--- src/rtl/key_tx_arbiter.sv ---
`timescale 1ns/1ps
`default_nettype none
// ============================================================================
//  Module   : key_tx_arbiter
//  Purpose  : Round-robin arbiter and frame sequencer for the car-key serial
//             transmitter. Grants one requester at a time and shifts out the
//             fixed key code followed by the granted requester's index on R,
//             then holds the line idle for GAP cycles.
//
//  Ports    : clk    - single clock, rising edge
//             reset  - asynchronous, active-high; clears all state/outputs
//             req    - [NREQ] level request per requester (sampled in IDLE)
//             grant  - [NREQ] one-hot, high for the whole served frame
//             R      - serial key line (frame bits MSB first)
//             busy   - high while a frame or its trailing gap is in progress
//             done   - one-cycle pulse after the last frame bit
//
//  Build option : KEY_TX_PARITY_EN - when defined, an even-parity bit
//                 (XOR of all code and ID bits) is appended after the ID.
//
//  Revision : 1.0 - initial release
// ============================================================================
module key_tx_arbiter #(
    parameter int                NREQ   = 3,
    parameter int                CODE_W = 4,
    parameter logic [CODE_W-1:0] CODE   = 4'b1101,
    parameter int                GAP    = 2
) (
    input  logic            clk,
    input  logic            reset,
    input  logic [NREQ-1:0] req,
    output logic [NREQ-1:0] grant,
    output logic            R,
    output logic            busy,
    output logic            done
);

    // ------------------------------------------------------------------
    // Derived sizes
    // ------------------------------------------------------------------
    localparam int c_ID_W = ($clog2(NREQ) < 1) ? 1 : $clog2(NREQ);
`ifdef KEY_TX_PARITY_EN
    localparam int c_PAR_W = 1;
`else
    localparam int c_PAR_W = 0;
`endif
    localparam int c_FRAME_W = CODE_W + c_ID_W + c_PAR_W;
    localparam int c_CNT_W   = ($clog2(c_FRAME_W) < 1) ? 1 : $clog2(c_FRAME_W);

    localparam logic [c_CNT_W-1:0] c_LAST_BIT = c_CNT_W'(c_FRAME_W - 1);
    localparam logic [3:0]         c_GAP_LAST = 4'((GAP > 0) ? GAP - 1 : 0);
    localparam logic [c_ID_W-1:0]  c_LAST_IDX = c_ID_W'(NREQ - 1);
    localparam logic [c_ID_W:0]    c_NREQ_EXT = (c_ID_W + 1)'(NREQ);
    localparam bit                 c_HAS_GAP  = (GAP > 0);

    // ------------------------------------------------------------------
    // State machine encoding
    // ------------------------------------------------------------------
    typedef enum logic [1:0] {
        ST_IDLE = 2'd0,
        ST_SEND = 2'd1,
        ST_GAP  = 2'd2
    } state_t;

    state_t                 r_state;
    logic [c_ID_W-1:0]      r_ptr;       // first index searched next time
    logic [c_CNT_W-1:0]     r_cnt;       // index of the frame bit on R
    logic [3:0]             r_gap_cnt;
    logic [c_FRAME_W-1:0]   r_shift;     // remaining frame bits, MSB next
    logic [NREQ-1:0]        r_grant;
    logic                   r_key;
    logic                   r_busy;
    logic                   r_done;

    // ------------------------------------------------------------------
    // Round-robin search: walk indices ptr, ptr+1, ... wrapping at NREQ
    // and take the first one with an active request.
    // ------------------------------------------------------------------
    logic                   w_found;
    logic [c_ID_W-1:0]      w_win_idx;
    logic [c_ID_W-1:0]      w_cand;
    logic [c_ID_W:0]        w_sum;

    always_comb begin
        w_found   = 1'b0;
        w_win_idx = '0;
        w_cand    = '0;
        w_sum     = '0;
        for (int i = 0; i < NREQ; i++) begin
            w_sum = {1'b0, r_ptr} + (c_ID_W + 1)'(i);
            if (w_sum >= c_NREQ_EXT) begin
                w_cand = c_ID_W'(w_sum - c_NREQ_EXT);
            end else begin
                w_cand = w_sum[c_ID_W-1:0];
            end
            if (!w_found && req[w_cand]) begin
                w_found   = 1'b1;
                w_win_idx = w_cand;
            end
        end
    end

    // Pointer moves to the slot just after the winner.
    logic [c_ID_W-1:0] w_next_ptr;
    assign w_next_ptr = (w_win_idx == c_LAST_IDX) ? '0 : (w_win_idx + c_ID_W'(1));

    // One-hot decode of the winning index.
    logic [NREQ-1:0] w_win_onehot;
    generate
        for (genvar gi = 0; gi < NREQ; gi++) begin : g_onehot
            assign w_win_onehot[gi] = (w_win_idx == c_ID_W'(gi));
        end
    endgenerate

    // ------------------------------------------------------------------
    // Frame assembly in transmit order: code, index, optional parity.
    // ------------------------------------------------------------------
    logic [c_FRAME_W-1:0] w_frame;
`ifdef KEY_TX_PARITY_EN
    assign w_frame = {CODE, w_win_idx, ^{CODE, w_win_idx}};
`else
    assign w_frame = {CODE, w_win_idx};
`endif

    // ------------------------------------------------------------------
    // Sequencer. Bit 0 goes out on the same edge that issues the grant,
    // so the shift register is loaded with the frame already shifted once.
    // ------------------------------------------------------------------
    always_ff @(posedge clk or posedge reset) begin
        if (reset) begin
            r_state   <= ST_IDLE;
            r_ptr     <= '0;
            r_cnt     <= '0;
            r_gap_cnt <= '0;
            r_shift   <= '0;
            r_grant   <= '0;
            r_key     <= 1'b0;
            r_busy    <= 1'b0;
            r_done    <= 1'b0;
        end else begin
            r_done <= 1'b0;
            case (r_state)
                ST_IDLE: begin
                    r_grant <= '0;
                    r_key   <= 1'b0;
                    r_busy  <= 1'b0;
                    if (w_found) begin
                        r_state <= ST_SEND;
                        r_grant <= w_win_onehot;
                        r_key   <= w_frame[c_FRAME_W-1];
                        r_shift <= {w_frame[c_FRAME_W-2:0], 1'b0};
                        r_cnt   <= '0;
                        r_busy  <= 1'b1;
                        r_ptr   <= w_next_ptr;
                    end
                end

                ST_SEND: begin
                    if (r_cnt == c_LAST_BIT) begin
                        r_grant   <= '0;
                        r_key     <= 1'b0;
                        r_done    <= 1'b1;
                        r_gap_cnt <= '0;
                        if (c_HAS_GAP) begin
                            r_state <= ST_GAP;
                            r_busy  <= 1'b1;
                        end else begin
                            r_state <= ST_IDLE;
                            r_busy  <= 1'b0;
                        end
                    end else begin
                        r_key   <= r_shift[c_FRAME_W-1];
                        r_shift <= {r_shift[c_FRAME_W-2:0], 1'b0};
                        r_cnt   <= r_cnt + c_CNT_W'(1);
                    end
                end

                ST_GAP: begin
                    r_key <= 1'b0;
                    if (r_gap_cnt == c_GAP_LAST) begin
                        r_state <= ST_IDLE;
                        r_busy  <= 1'b0;
                    end else begin
                        r_gap_cnt <= r_gap_cnt + 4'd1;
                    end
                end

                default: begin
                    // Unreachable encoding: recover to a quiet IDLE.
                    r_state <= ST_IDLE;
                    r_grant <= '0;
                    r_key   <= 1'b0;
                    r_busy  <= 1'b0;
                    r_done  <= 1'b0;
                end
            endcase
        end
    end

    assign grant = r_grant;
    assign R     = r_key;
    assign busy  = r_busy;
    assign done  = r_done;

endmodule
`default_nettype wire

--- config.mk ---
export PLATFORM = ihp-sg13g2
export DESIGN_NAME = key_tx_arbiter
export DESIGN_NICKNAME = d
export VERILOG_FILES = /design/src/rtl/key_tx_arbiter.sv
export SDC_FILE = /design/constraint.sdc
export NUM_CORES = 1
export LEC_CHECK = 0
export ABC_AREA = 1
export BUFFER_PORTS_ARGS = -buffer_cell sg13g2_buf_1
export CORE_MARGIN = 20
export CORE_UTILIZATION = 25
export CTS_CLUSTER_DIAMETER = 100
export DETAILED_ROUTE_END_ITERATION = 12
export GPL_TIMING_DRIVEN = 1
export PLACE_DENSITY = 0.45
export SYNTH_ARGS = -nofsm -noshare
export SYNTH_HDL_FRONTEND = slang
export SYNTH_SLANG_ARGS = --single-unit
--- constraint.sdc ---
create_clock -name clk -period 1.1 [get_ports clk]
set_input_delay 0.165 -clock clk [delete_from_list [all_inputs] [get_ports clk]]
set_output_delay 0.165 -clock clk [all_outputs]
set_load 0.1 [all_outputs]
-- Yosys cells after proc, flatten, opt, wreduce, memory -nomap -nowiden
Index checks and enable logic that the tools add are counted.
- add/subtract/negate cells: 8
- reductions and logical operators: 14
- equal/unequal tests: 11
- $lt $le $gt $ge: 6
- bitwise operators: 1
- mux-type cells: 40
- operators with widths (operator ; number):
    two-way mux 2 bit ; 10
    two-way mux 1 bit ; 12
    two-way mux 3 bit ; 4
    two-way mux 6 bit ; 2
    case mux 6 bit (2 select lines) ; 1
    != test 2 bit (second input constant) ; 5
    less-than comparator 2 x 3 -> 1 bit (second input constant) ; 3
    case mux 3 bit (3 select lines) ; 1
    AND reduction 3 bit ; 3
    two-way mux 4 bit ; 2
    case mux 4 bit (2 select lines) ; 1
    binary-select mux 1 bit (select 2 bit) ; 3
    greater-or-equal comparator 3 x 2 -> 1 bit (second input constant) ; 2
    case mux 2 bit (3 select lines) ; 1
    case mux 3 bit (2 select lines) ; 1
    AND reduction 2 bit ; 3
    subtractor 2 bit (second input constant) ; 3
    adder 4 x 1 -> 4 bit (second input constant) ; 1
    == test 2 x 1 -> 1 bit (second input constant) ; 2
    == test 2 bit (second input constant) ; 2
    == test 4 x 1 -> 1 bit (second input constant) ; 1
    logical NOT 2 bit ; 2
    nonzero test 2 bit ; 2
    adder 2 x 1 -> 3 bit (second input constant) ; 1
    10 further kinds ; 12
- input bits: 5
- logic and storage cells: 89
- output and inout port bits: 6
- bits in registers: 23

-- Longest topological paths before layout
Gate-level depths: netlist (run 1).
- depth in word-level cells: 14
- mapped depth: 11
- gate-level depth less buffers: 11

-- Worst setup path before layout (run 1)
No wires, ideal clock.
- path kind: reg-to-reg
- start: register r_ptr[1]
- end: register r_grant[0], in the netlist grant[0]
- path buffers: 0
- arrival time: 0.761 ns
- period minus slack after synthesis: 0.880 ns
- slack: 0.220 ns
- setup time: 0.119 ns
- data required time: 0.981 ns
- cell stages (with the launch flop): 10
- cell sequence: dfrbpq_1 -> xnor2_1 -> nand2_1 -> nand2_1 -> nor2b_1 -> nor2b_2 -> inv_2 -> nor3_2 -> nand2_2 -> nand2_1
- cells in the longest elaborated chain, start to end: 14
- elaborated cells between the ends (all ways): 30
- classes of those cells: 5 x add/sub; 3 x order compare; 17 x mux; 5 x reduce/logical
- ends and longest elaborated chain (item ; RTL line ; RTL):
    start, declared ; 66 ; logic [c_ID_W-1:0] r_ptr;
    start signal, assigned ; 154 ; r_ptr <= w_next_ptr;
    parallel branches: the longest is 12 deep, another holds adder 2 x 1 -> 3 bit ; n/a ;
    two-way mux 3 bit (*) ; 147 ; if (w_found) begin
    case mux 3 bit (3 select lines) (*) ; 142 ; case (r_state)
    end signal, assigned ; 149 ; r_grant <= w_win_onehot;
    end, declared ; 70 ; logic [NREQ-1:0] r_grant;
Every way passes the cells marked *. The select of a mux whose other input is x is not followed.
A chain may end at the register's enable or synchronous reset.

-- Worst setup path after layout (run 1)
- start: register r_ptr[0]
- end: register r_grant[1], in the netlist grant[1]
- cells in the longest elaborated chain, start to end: 14
- elaborated cells between the ends (all ways): 30
- classes of those cells: 5 x add/sub; 3 x order compare; 1 x eq/ne; 17 x mux; 4 x reduce/logical
- ends and longest elaborated chain (item ; RTL line):
    parallel branches: the longest is 12 deep, another holds adder 2 x 1 -> 3 bit ; n/a
    two-way mux 3 bit (*) ; 147
    case mux 3 bit (3 select lines) (*) ; 142
Marks and branches as above.

==> flow_summary_export.csv, run 1 <==
group,metric,value,unit
die,chipHeight,131,um
power_and_ir_drop,power.leakage,0.356,uW
worst_hold_path,min_path_cells,2,
detailed_routing,wl_metal3,1470,um
yosys,post_synth_instance_area,2070,sq um
yosys,syn-mean-instance-area,15.0,sq um
clock_network,root_buffer,"sg13g2_buf_4",
clock_network,bufs_on_longest_clock_path,2,
final_layout,share_of_final_layout_standard_cells_stronger_than_drive_strength_1,26.4,%
clock_network,cts_made_buffers,5,
yosys,yosysSeqAreaShare,52.0,%
detailed_routing,route.final.wire_length,3220,um
detailed_routing,drt.antenna.violating_nets,0,
power_and_ir_drop,vdd_ir_drop_max,20.1,mV
grt,largest_net_degree_at_the_start_of_global_routing,9,
detailed_routing,vias,873,
die,die_area,17200,sq um
clock_network,clk-insertion-delay-late,0.19,ns
detailed_routing,highest_layer,"Metal4",
place,portBuffers,10,
detailed_routing,routedLengthmetal2,1670,um
worst_hold_path,hold_path.class,"reg2reg",
die,design.core.area,7890,sq um
timing,setup_viol,0,
clock_network,clock_input_transition_at_the_sequential_cells_of_the_worst_setup_and_hold_paths,0.04,ns
grt,antenna_violations_before_repair,0,
timing,worst_pin_slew,0.218,ns
yosys,mappedNetlistNets,143,
yosys,syn-instance-count,138,
run,max-cap-violations,0,
detailed_routing,drc,0,
detailed_routing,drt_iter0_drc,25,
grt,globalRouteOverflowTotal,0,
place,placedCellCount,152,
yosys,synth-seq-cells,22,
detailed_routing,detail_route.first_pass.iterations,4,
timing,unrepaired_setup_endpoints_after_global_routing,"false",
die,starting_density,26.3,%
timing,layout_worst_path_cycle_share,89.0,%
clock_network,cts_htree_levels,2,
worst_setup_path,crit_path_start_kind,"register",
worst_setup_path,worst_setup_path_end_kind,"register",
timing,period_minus_slack,0.979,ns
worst_hold_path,timing.hold.worst.start,"busy",
die,nWellTaps,0,
worst_setup_path,path_max_fanout,5,
clock_network,post_cts_resize_count,0,
final_layout,layoutNonFillerInstCount,159,
detailed_routing,wire_per_inst,20.2,um
timing,pins_over_their_fanout_limit,0,
place,detailed_place_hpwl,2480,um
clock_network,tritoncts,"done",
worst_setup_path,arrival,1.05,ns
outcome,run_status,"completed",
timing,timing.slew.headroom,91.3,%
yosys,synth_cell_type_count,22,
clock_network,cts_post_setup_buffers_inserted,0,
grt,grt_first_pass_wirelength,5400,um
final_layout,finish.net_count,164,
grt,global_route.usage.total,2.86,%
die,rows,23,
detailed_routing,drt-vias-per-instance,5.49,
clock_network,clock-sinks,22,
worst_setup_path,reg2reg_setup_slack,0.12,ns
final_layout,final_core_utilization,28.8,%
place,pre_cts_ws,0.0853,ns
worst_hold_path,holdPathEnd,"busy",
timing,fmaxAchievable,1020,MHz
final_layout,diodes_inserted,0,
power_and_ir_drop,cellPowerDensity,1440,nW/um^2
worst_setup_path,regToRegEndpoint,"grant[1]",
final_layout,multi_input_comb_area,809,sq um
worst_setup_path,cp_data_required_time,1.17,ns
worst_setup_path,worstRegToRegCells,6,
grt,first_global_vias,943,
timing,timing.final.max_slew_violations,0,
final_layout,ff_latch_area,1080,sq um
timing,layout_setup_ws,0.121,ns
timing,clock-skew-final,0.00228,ns
worst_setup_path,timing.rr.start,"r_ptr[0]",
final_layout,area_growth_syn_to_layout,9.71,%
die,num_io_pins,11,
yosys,synth_warnings,1,
worst_setup_path,critPathKind,"reg2reg",
place,finalWeightedCongestion,0.481,
clock_network,ctsHoldBuffers,0,
final_layout,fillCellCount,549,
timing,timing.final.hold_violations,0,
timing,setup-tns-final,0,ns
die,die_boundary_width,131,um
detailed_routing,metal4_wl_post_dr,80,um
## cell usage after synthesis
| cell type | n | area, sq um |
|---|---|---|
| sg13g2_nor2b_2 | 2 | 25.4 |
| sg13g2_nor2_2 | 7 | 76.2 |
| sg13g2_nor2b_1 | 2 | 18.1 |
| sg13g2_nand3b_1 | 1 | 12.7 |
| sg13g2_xnor2_1 | 1 | 14.5 |
| sg13g2_nand2_1 | 19 | 138 |
| sg13g2_nand2b_1 | 2 | 18.1 |
| sg13g2_a21oi_2 | 2 | 29.0 |
| sg13g2_o21ai_1 | 13 | 118 |
| sg13g2_nand3_1 | 6 | 54.4 |
| sg13g2_nor2_1 | 10 | 72.6 |
| sg13g2_nor3_2 | 1 | 16.3 |
| sg13g2_inv_1 | 21 | 114 |
| sg13g2_nand2_2 | 8 | 87.1 |
| sg13g2_and3_1 | 1 | 12.7 |
| sg13g2_a22oi_1 | 1 | 10.8 |
| sg13g2_inv_4 | 4 | 43.5 |
| sg13g2_inv_2 | 4 | 29.0 |
| sg13g2_dfrbpq_1 | 22 | 1080 |
| sg13g2_xor2_1 | 1 | 14.5 |
| sg13g2_nor3_1 | 4 | 36.3 |
| sg13g2_a21oi_1 | 6 | 54.4 |
## metal layers
layer / vias up / GRT usage [%]
Metal1: 487 / -
Metal3: 16 / 4.89
Metal4: 0 / 0
Metal5: - / 0
Metal2: 370 / 6.78
## kinds of logic (layout without fill, tap and decap cells)
logic type	Yosys count	count (layout)	share of synthesized area, %
AOI/OAI and AO/OA	22	22	10.2
DFF	22	22	52.0
and+or+nand+nor	63	63	27.4
buffers and inverters	29	50	9.01
xor gates and xnor gates	2	2	1.40
## worst max-delay path by stage
stage	startpoint	to	slack, ns	depth (start not counted)
6_report	r_ptr[0]	grant[1]	0.12	6
2_1_floorplan	r_ptr[1]	grant[0]	0.22	9
3_3_place_gp	r_ptr[1]	r_ptr[1]	0.09	9
3_5_place_dp	r_ptr[1]	r_ptr[1]	0.09	9
4_1_cts	r_ptr[1]	grant[1]	0.07	9
5_1_grt	r_ptr[0]	grant[1]	0.02	7
## layout by cell type, fill, tap and decap left out
master / instances
sg13g2_buf_1: 6
sg13g2_nand2b_1: 2
sg13g2_buf_2: 8
sg13g2_nand2_1: 19
sg13g2_inv_1: 23
sg13g2_inv_4: 4
sg13g2_nor2b_1: 2
sg13g2_nor3_1: 4
sg13g2_a22oi_1: 1
sg13g2_nand3b_1: 1
sg13g2_nor3_2: 1
sg13g2_a21oi_1: 6
sg13g2_nand3_1: 6
sg13g2_nor2_1: 10
sg13g2_buf_4: 5
sg13g2_nand2_2: 8
sg13g2_dfrbpq_2: 1
sg13g2_inv_2: 4
sg13g2_o21ai_1: 13
sg13g2_nor2_2: 7
sg13g2_xnor2_1: 1
sg13g2_and3_1: 1
sg13g2_nor2b_2: 2
sg13g2_dfrbpq_1: 21
sg13g2_a21oi_2: 2
sg13g2_xor2_1: 1
## worst max-delay path, stage by stage (launching register included)
cell             delay [ns]
sg13g2_dfrbpq_1        0.23
sg13g2_xnor2_1         0.15
sg13g2_a21oi_1         0.11
sg13g2_nand3_1         0.07
sg13g2_nor2b_2         0.04
sg13g2_o21ai_1         0.16
sg13g2_nand2_1         0.08
## through the flow
stage	hold WS, ns	total power (uW)	area (sq um)
2_1_floorplan	0.269	2670	2070
3_3_place_gp	0.274	2940	2190
3_5_place_dp	0.276	2950	2190
4_1_cts	0.288	3310	2270
5_1_grt	0.303	3490	2280
6_report	0.283	3280	2280
## power by group
part	total (uW)	internal, uW	switching, uW
clock network	352	173	179
logic	1260	383	874
registers	1670	1550	122
## registers in the layout (all words and copies together) (netlist names)
register / cells
r_shift: 5
r_gap_cnt: 4
grant: 3
r_cnt: 3
r_ptr: 2
r_state: 2
R: 1
busy: 1
done: 1
## area by class of cell
class                           instances  area share, %
Sequential cell                        22           47.4
Inverter                               29           8.21
Timing Repair Buffer                   14           5.10
Clock inverter                          2          0.478
Multi-Input combinational cell         87           35.6
Clock buffer                            5           3.19
Note: power is estimated with default switching activity, not from simulation.
==> run 2, diff against run 1 <==
Settings changed: CTS_BUF_LIST from default to sg13g2_buf_2.
==> run 2 against run 1 <==
  * Sequential power hardly changed
  * Largest cell class unchanged
  * Maximum frequency is 0.67% lower
  * Critical path depth stayed put
  * Setup slack worse by 0.0066 ns
  * Design area is 1.2% lower
  * First-iteration DRC count is 4.0% higher
  * Sequential share of layout area is 0.57 points higher
  * Sequential cell count stayed put
==> flow_summary_export.csv, run 2 (synthesis results as in run 1) <==
group,metric,value,unit
timing,setup_viol,0,
timing,setup-tns-final,0,ns
outcome,run_status,"completed",
power_and_ir_drop,vdd_ir_drop_max,20.1,mV
die,chipHeight,131,um
worst_setup_path,path_max_fanout,5,
grt,largest_net_degree_at_the_start_of_global_routing,9,
detailed_routing,drt-vias-per-instance,5.48,
clock_network,ctsHoldBuffers,0,
die,nWellTaps,0,
place,pre_cts_ws,0.0853,ns
final_layout,registers.top_by_ff_count,"r_shift",
place,portBuffers,10,
detailed_routing,drt_iter0_drc,26,
grt,first_global_vias,949,
die,num_io_pins,11,
timing,layout_setup_ws,0.115,ns
clock_network,clk-insertion-delay-late,0.20,ns
worst_setup_path,crit_cells,6,
run,max-cap-violations,0,
detailed_routing,vias,872,
clock_network,tritoncts,"done",
grt,grt_first_pass_wirelength,5410,um
grt,antenna_violations_before_repair,0,
timing,timing.slew.headroom,91.3,%
timing,unrepaired_setup_endpoints_after_global_routing,"false",
worst_setup_path,crit_path_start_kind,"register",
power_and_ir_drop,power.leakage,0.357,uW
clock_network,root_buffer,"sg13g2_buf_2",
final_layout,regs_by_ff_count,"r_shift x5, r_gap_cnt x4",
worst_setup_path,worstRegToRegCells,6,
place,detailed_place_hpwl,2480,um
final_layout,area_growth_syn_to_layout,8.40,%
timing,worst_pin_slew,0.217,ns
clock_network,clock-sinks,22,
worst_setup_path,critical_path.cell_chain,"xnor2_1 -> a21oi_1 -> nand3_1 -> nor2b_2 -> o21ai_1 -> nand2_1",
final_layout,final_cell_mix,"23 x sg13g2_inv_1, 21 x sg13g2_dfrbpq_1, 19 x sg13g2_nand2_1",
worst_setup_path,arrival,1.07,ns
grt,globalRouteOverflowTotal,0,
worst_setup_path,cpLargestDelayFamily,"compound AO/OA/AOI/OAI gates",
die,die_area,17200,sq um
worst_setup_path,timing.critical_path.slowest_stage_cell,"sg13g2_dfrbpq_1",
power_and_ir_drop,report.power.total,3190,uW
final_layout,finish.net_count,164,
die,rows,23,
clock_network,bufs_on_longest_clock_path,2,
worst_hold_path,timing.hold.worst.start,"busy",
detailed_routing,wire_per_inst,20.2,um
worst_hold_path,hold_path.class,"reg2reg",
final_layout,largest_register_ffs,5,
final_layout,ff_latch_area,1080,sq um
die,starting_density,26.3,%
final_layout,share_of_final_layout_standard_cells_stronger_than_drive_strength_1,26.4,%
detailed_routing,route.final.wire_length,3220,um
final_layout,multi_input_comb_area,809,sq um
worst_setup_path,worst_setup_path_startpoint,"r_ptr[0]",
die,die_boundary_width,131,um
detailed_routing,drt.antenna.violating_nets,0,
final_layout,diodes_inserted,0,
final_layout,final_common_cell,"sg13g2_inv_1",
timing,fmaxAchievable,1010,MHz
detailed_routing,detail_route.first_pass.iterations,4,
clock_network,post_cts_resize_count,0,
die,design.core.area,7890,sq um
clock_network,clock_input_transition_at_the_sequential_cells_of_the_worst_setup_and_hold_paths,0.07,ns
final_layout,fillCellCount,552,
worst_setup_path,cp_data_required_time,1.19,ns
clock_network,cts_htree_levels,2,
worst_setup_path,worst_setup_path_end_kind,"register",
worst_setup_path,cp.buffers_inverters,0,
place,finalWeightedCongestion,0.481,
worst_setup_path,cpPeakStageDelay,0.25,ns
clock_network,cts_made_buffers,5,
grt,global_route.usage.total,2.86,%
worst_hold_path,min_path_cells,2,
detailed_routing,drc,0,
clock_network,cts_post_setup_buffers_inserted,0,
worst_setup_path,timing.rr.start,"r_ptr[0]",
timing,pins_over_their_fanout_limit,0,
timing,layout_worst_path_cycle_share,89.6,%
timing,timing.final.hold_violations,0,
power_and_ir_drop,cellPowerDensity,1420,nW/um^2
timing,clock-skew-final,0.00387,ns
timing,timing.final.max_slew_violations,0,
timing,fin_worst_hold_slack,0.289,ns
worst_setup_path,critPathKind,"reg2reg",
timing,period_minus_slack,0.985,ns
==> run 2: worst register-to-register path, stage by stage, from the launching register on <==
cell,delay (ns)
sg13g2_dfrbpq_1,0.25
sg13g2_xnor2_1,0.15
sg13g2_a21oi_1,0.11
sg13g2_nand3_1,0.07
sg13g2_nor2b_2,0.04
sg13g2_o21ai_1,0.16
sg13g2_nand2_1,0.08
==> run 2: power by group <==
| group | switching [uW] | internal, uW |
|---|---|---|
| Combinational | 881 | 384 |
| Sequential | 122 | 1540 |
| Clock | 170 | 96.3 |
| Total | 1170 | 2020 |
==> run 2: area by class of cell <==
type	count	share of cell area (%)
clock buffers	5	2.02
clock inverters	2	0.484
inverters	29	8.31
multi-input cells	87	36.0
flip-flops and latches	22	48.0
repair buffers	14	5.17
==> run 2: per-stage QoR <==
stage / instances / cell area, sq um / util, %
final: 159 / 2250 / 28.5
after global routing: 159 / 2250 / 28.5
after detailed placement: 152 / 2190 / 27.8
after global placement: 152 / 2190 / 27.8
after floorplan: 138 / 2070 / -
after CTS: 159 / 2250 / 28.5
==> run 2: per-layer routing <==
layer / wire (um) / track usage, % / up-vias
Metal5: 0 / 0 / -
Metal4: 35 / 0 / 0
Metal3: 1460 / 4.83 / 10
Metal2: 1720 / 6.84 / 376
Metal1: - / - / 486
==> run 2: final timing paths <==
check,end,slack (ns)
max,grant[1],0.11
min,busy,0.29
max reg2reg,grant[1],0.11
min reg2reg,busy,0.29
max in group asynchronous,done,0.55
min in group asynchronous,r_ptr[1],0.33
==> run 3, diff against run 2 <==
Settings changed: CTS_CLUSTER_DIAMETER 100 to default.
Clock period 1.1 ns to 1.3 ns, I/O delays scaled along.
==> run 3 against run 2 <==
  * Setup slack better by 0.15 ns
  * Sequential cell count is the same
  * Utilization decreased by 0.30 points
  * Global-route usage is essentially flat
  * Clock skew is 0.0026 ns higher
  * Non-clock buffer count fell by 1
  * Sequential power down 16%
  * Critical path type unchanged
  * Critical endpoint is now r_shift[1]
  * Largest cell class unchanged
  * Largest power group unchanged
  * Highest routed layer unchanged
==> flow_summary_export.csv, run 3 (synthesis results as in run 1) <==
group,metric,value,unit
outcome,run_status,"completed",
die,nWellTaps,0,
grt,antenna_violations_before_repair,0,
clock_network,cts_htree_levels,2,
power_and_ir_drop,cellPowerDensity,1200,nW/um^2
worst_setup_path,critPathKind,"reg2reg",
detailed_routing,vias,894,
timing,timing.slew.headroom,82.8,%
final_layout,area_growth_syn_to_layout,7.26,%
timing,pins_over_their_fanout_limit,0,
timing,layout_worst_path_cycle_share,79.6,%
final_layout,final_cell_area,2220,sq um
power_and_ir_drop,power.leakage,0.359,uW
worst_setup_path,path_max_fanout,4,
die,num_io_pins,11,
detailed_routing,metal4_wl_post_dr,68,um
clock_network,clk-insertion-delay-late,0.20,ns
die,starting_density,26.3,%
final_layout,finish.net_count,163,
final_layout,diodes_inserted,0,
place,placement.cell_area,2170,sq um
clock_network,tritoncts,"done",
run,max-cap-violations,0,
timing,layout_setup_ws,0.265,ns
die,chipHeight,131,um
clock_network,bufs_on_longest_clock_path,2,
worst_hold_path,hold_path.class,"in2async",
worst_setup_path,worst_setup_path_startpoint,"r_ptr[1]",
grt,largest_net_degree_at_the_start_of_global_routing,9,
worst_setup_path,cp_data_required_time,1.38,ns
worst_setup_path,reg2reg_setup_slack,0.26,ns
detailed_routing,detail_route.first_pass.iterations,4,
place,finalWeightedCongestion,0.476,
clock_network,clock_input_transition_at_the_sequential_cells_of_the_worst_setup_and_hold_paths,0.06,ns
final_layout,share_of_final_layout_standard_cells_stronger_than_drive_strength_1,20.9,%
final_layout,registers.top_by_ff_count,"r_shift",
clock_network,cts_post_setup_buffers_inserted,0,
grt,globalRouteOverflowTotal,0,
timing,setup-tns-final,0,ns
worst_setup_path,arrival,1.11,ns
worst_setup_path,worstRegToRegCells,9,
final_layout,regs_by_ff_count,"r_shift x5, r_gap_cnt x4",
detailed_routing,drt_iter0_drc,19,
timing,setup_viol,0,
worst_setup_path,timing.rr.start,"r_ptr[1]",
timing,timing.final.hold_violations,0,
worst_setup_path,regToRegEndpoint,"r_shift[1]",
place,portBuffers,10,
grt,grt_first_pass_wirelength,5440,um
worst_setup_path,worst_setup_path_end_kind,"register",
die,die_boundary_width,131,um
die,die_area,17200,sq um
final_layout,final_common_cell,"sg13g2_inv_1",
grt,first_global_vias,963,
clock_network,post_cts_resize_count,0,
timing,unrepaired_setup_endpoints_after_global_routing,"false",
detailed_routing,wl_metal3,1410,um
timing,fmaxAchievable,966,MHz
worst_setup_path,worstSetupEndpoint,"r_shift[1]",
final_layout,largest_register_ffs,5,
detailed_routing,drc,0,
detailed_routing,highest_layer,"Metal4",
die,rows,23,
place,pre_cts_ws,0.230,ns
timing,clock-skew-final,0.00645,ns
clock_network,cts_made_buffers,5,
final_layout,multi_input_comb_area,809,sq um
timing,period_minus_slack,1.04,ns
place,detailed_place_hpwl,2580,um
final_layout,ff_latch_area,1080,sq um
clock_network,root_buffer,"sg13g2_buf_2",
final_layout,fillCellCount,551,
die,design.core.area,7890,sq um
worst_setup_path,crit_path_start_kind,"register",
timing,worst_pin_slew,0.431,ns
power_and_ir_drop,vdd_ir_drop_max,4.86,mV
timing,timing.final.max_slew_violations,0,
detailed_routing,routedLengthmetal2,1800,um
detailed_routing,wire_per_inst,20.7,um
detailed_routing,drt-vias-per-instance,5.66,
detailed_routing,drt.antenna.violating_nets,0,
detailed_routing,route.final.wire_length,3270,um
clock_network,ctsHoldBuffers,0,
clock_network,clock-sinks,22,
final_layout,final_cell_mix,"23 x sg13g2_inv_1, 22 x sg13g2_dfrbpq_1, 19 x sg13g2_nand2_1",
grt,global_route.usage.total,2.86,%
-- run 3: changes by cell type in the layout (fill, tap and decap cells not counted), sizes merged --
cell / change
buf: -1
-- run 3: power breakdown --
| group | internal [uW] | total (uW) | switching, uW |
|---|---|---|---|
| clock network | 81.6 | 226 | 144 |
| logic | 299 | 1040 | 740 |
| registers | 1300 | 1400 | 101 |
| total | 1680 | 2670 | 985 |
-- run 3: through the flow --
step | hold slack, ns | utilization (%) | cells | power [uW]
after floorplan | 0.269 | - | 138 | 2260
after global placement | 0.275 | 27.5 | 151 | 2460
after detailed placement | 0.279 | 27.5 | 151 | 2470
after CTS | 0.253 | 28.2 | 158 | 2700
after global routing | 0.261 | 28.2 | 158 | 2840
final | 0.256 | 28.2 | 158 | 2670
-- run 3: cell type report --
type / instances / area share [%]
multi-input cells: 87 / 36.4
flip-flops and latches: 22 / 48.5
inverters: 29 / 8.40
clock inverters: 2 / 0.489
repair buffers: 13 / 4.24
clock buffers: 5 / 2.04
-- run 3: metal layers --
layer	up-vias	track usage (%)
Metal1	485	-
Metal2	388	7.30
Metal3	21	4.50
Metal4	0	0
Metal5	-	0
-- run 3: worst max-delay path, cell delays in order (launching register included) --
cell	delay [ns]
sg13g2_dfrbpq_1	0.26
sg13g2_inv_4	0.05
sg13g2_nand2_2	0.05
sg13g2_inv_2	0.04
sg13g2_nand2_2	0.04
sg13g2_nand2_2	0.05
sg13g2_nor2_2	0.07
sg13g2_o21ai_1	0.09
sg13g2_o21ai_1	0.19
sg13g2_nand2_1	0.08
-- run 3: worst min-delay path by stage --
stage               startpoint          to  cells past startpoint
CTS                      reset  r_shift[2]                      2
global route             reset  r_shift[2]                      2
global placement          busy        busy                      2
finish                   reset  r_shift[2]                      2
floorplan           r_shift[1]  r_shift[1]                      2
detailed placement        busy        busy                      2
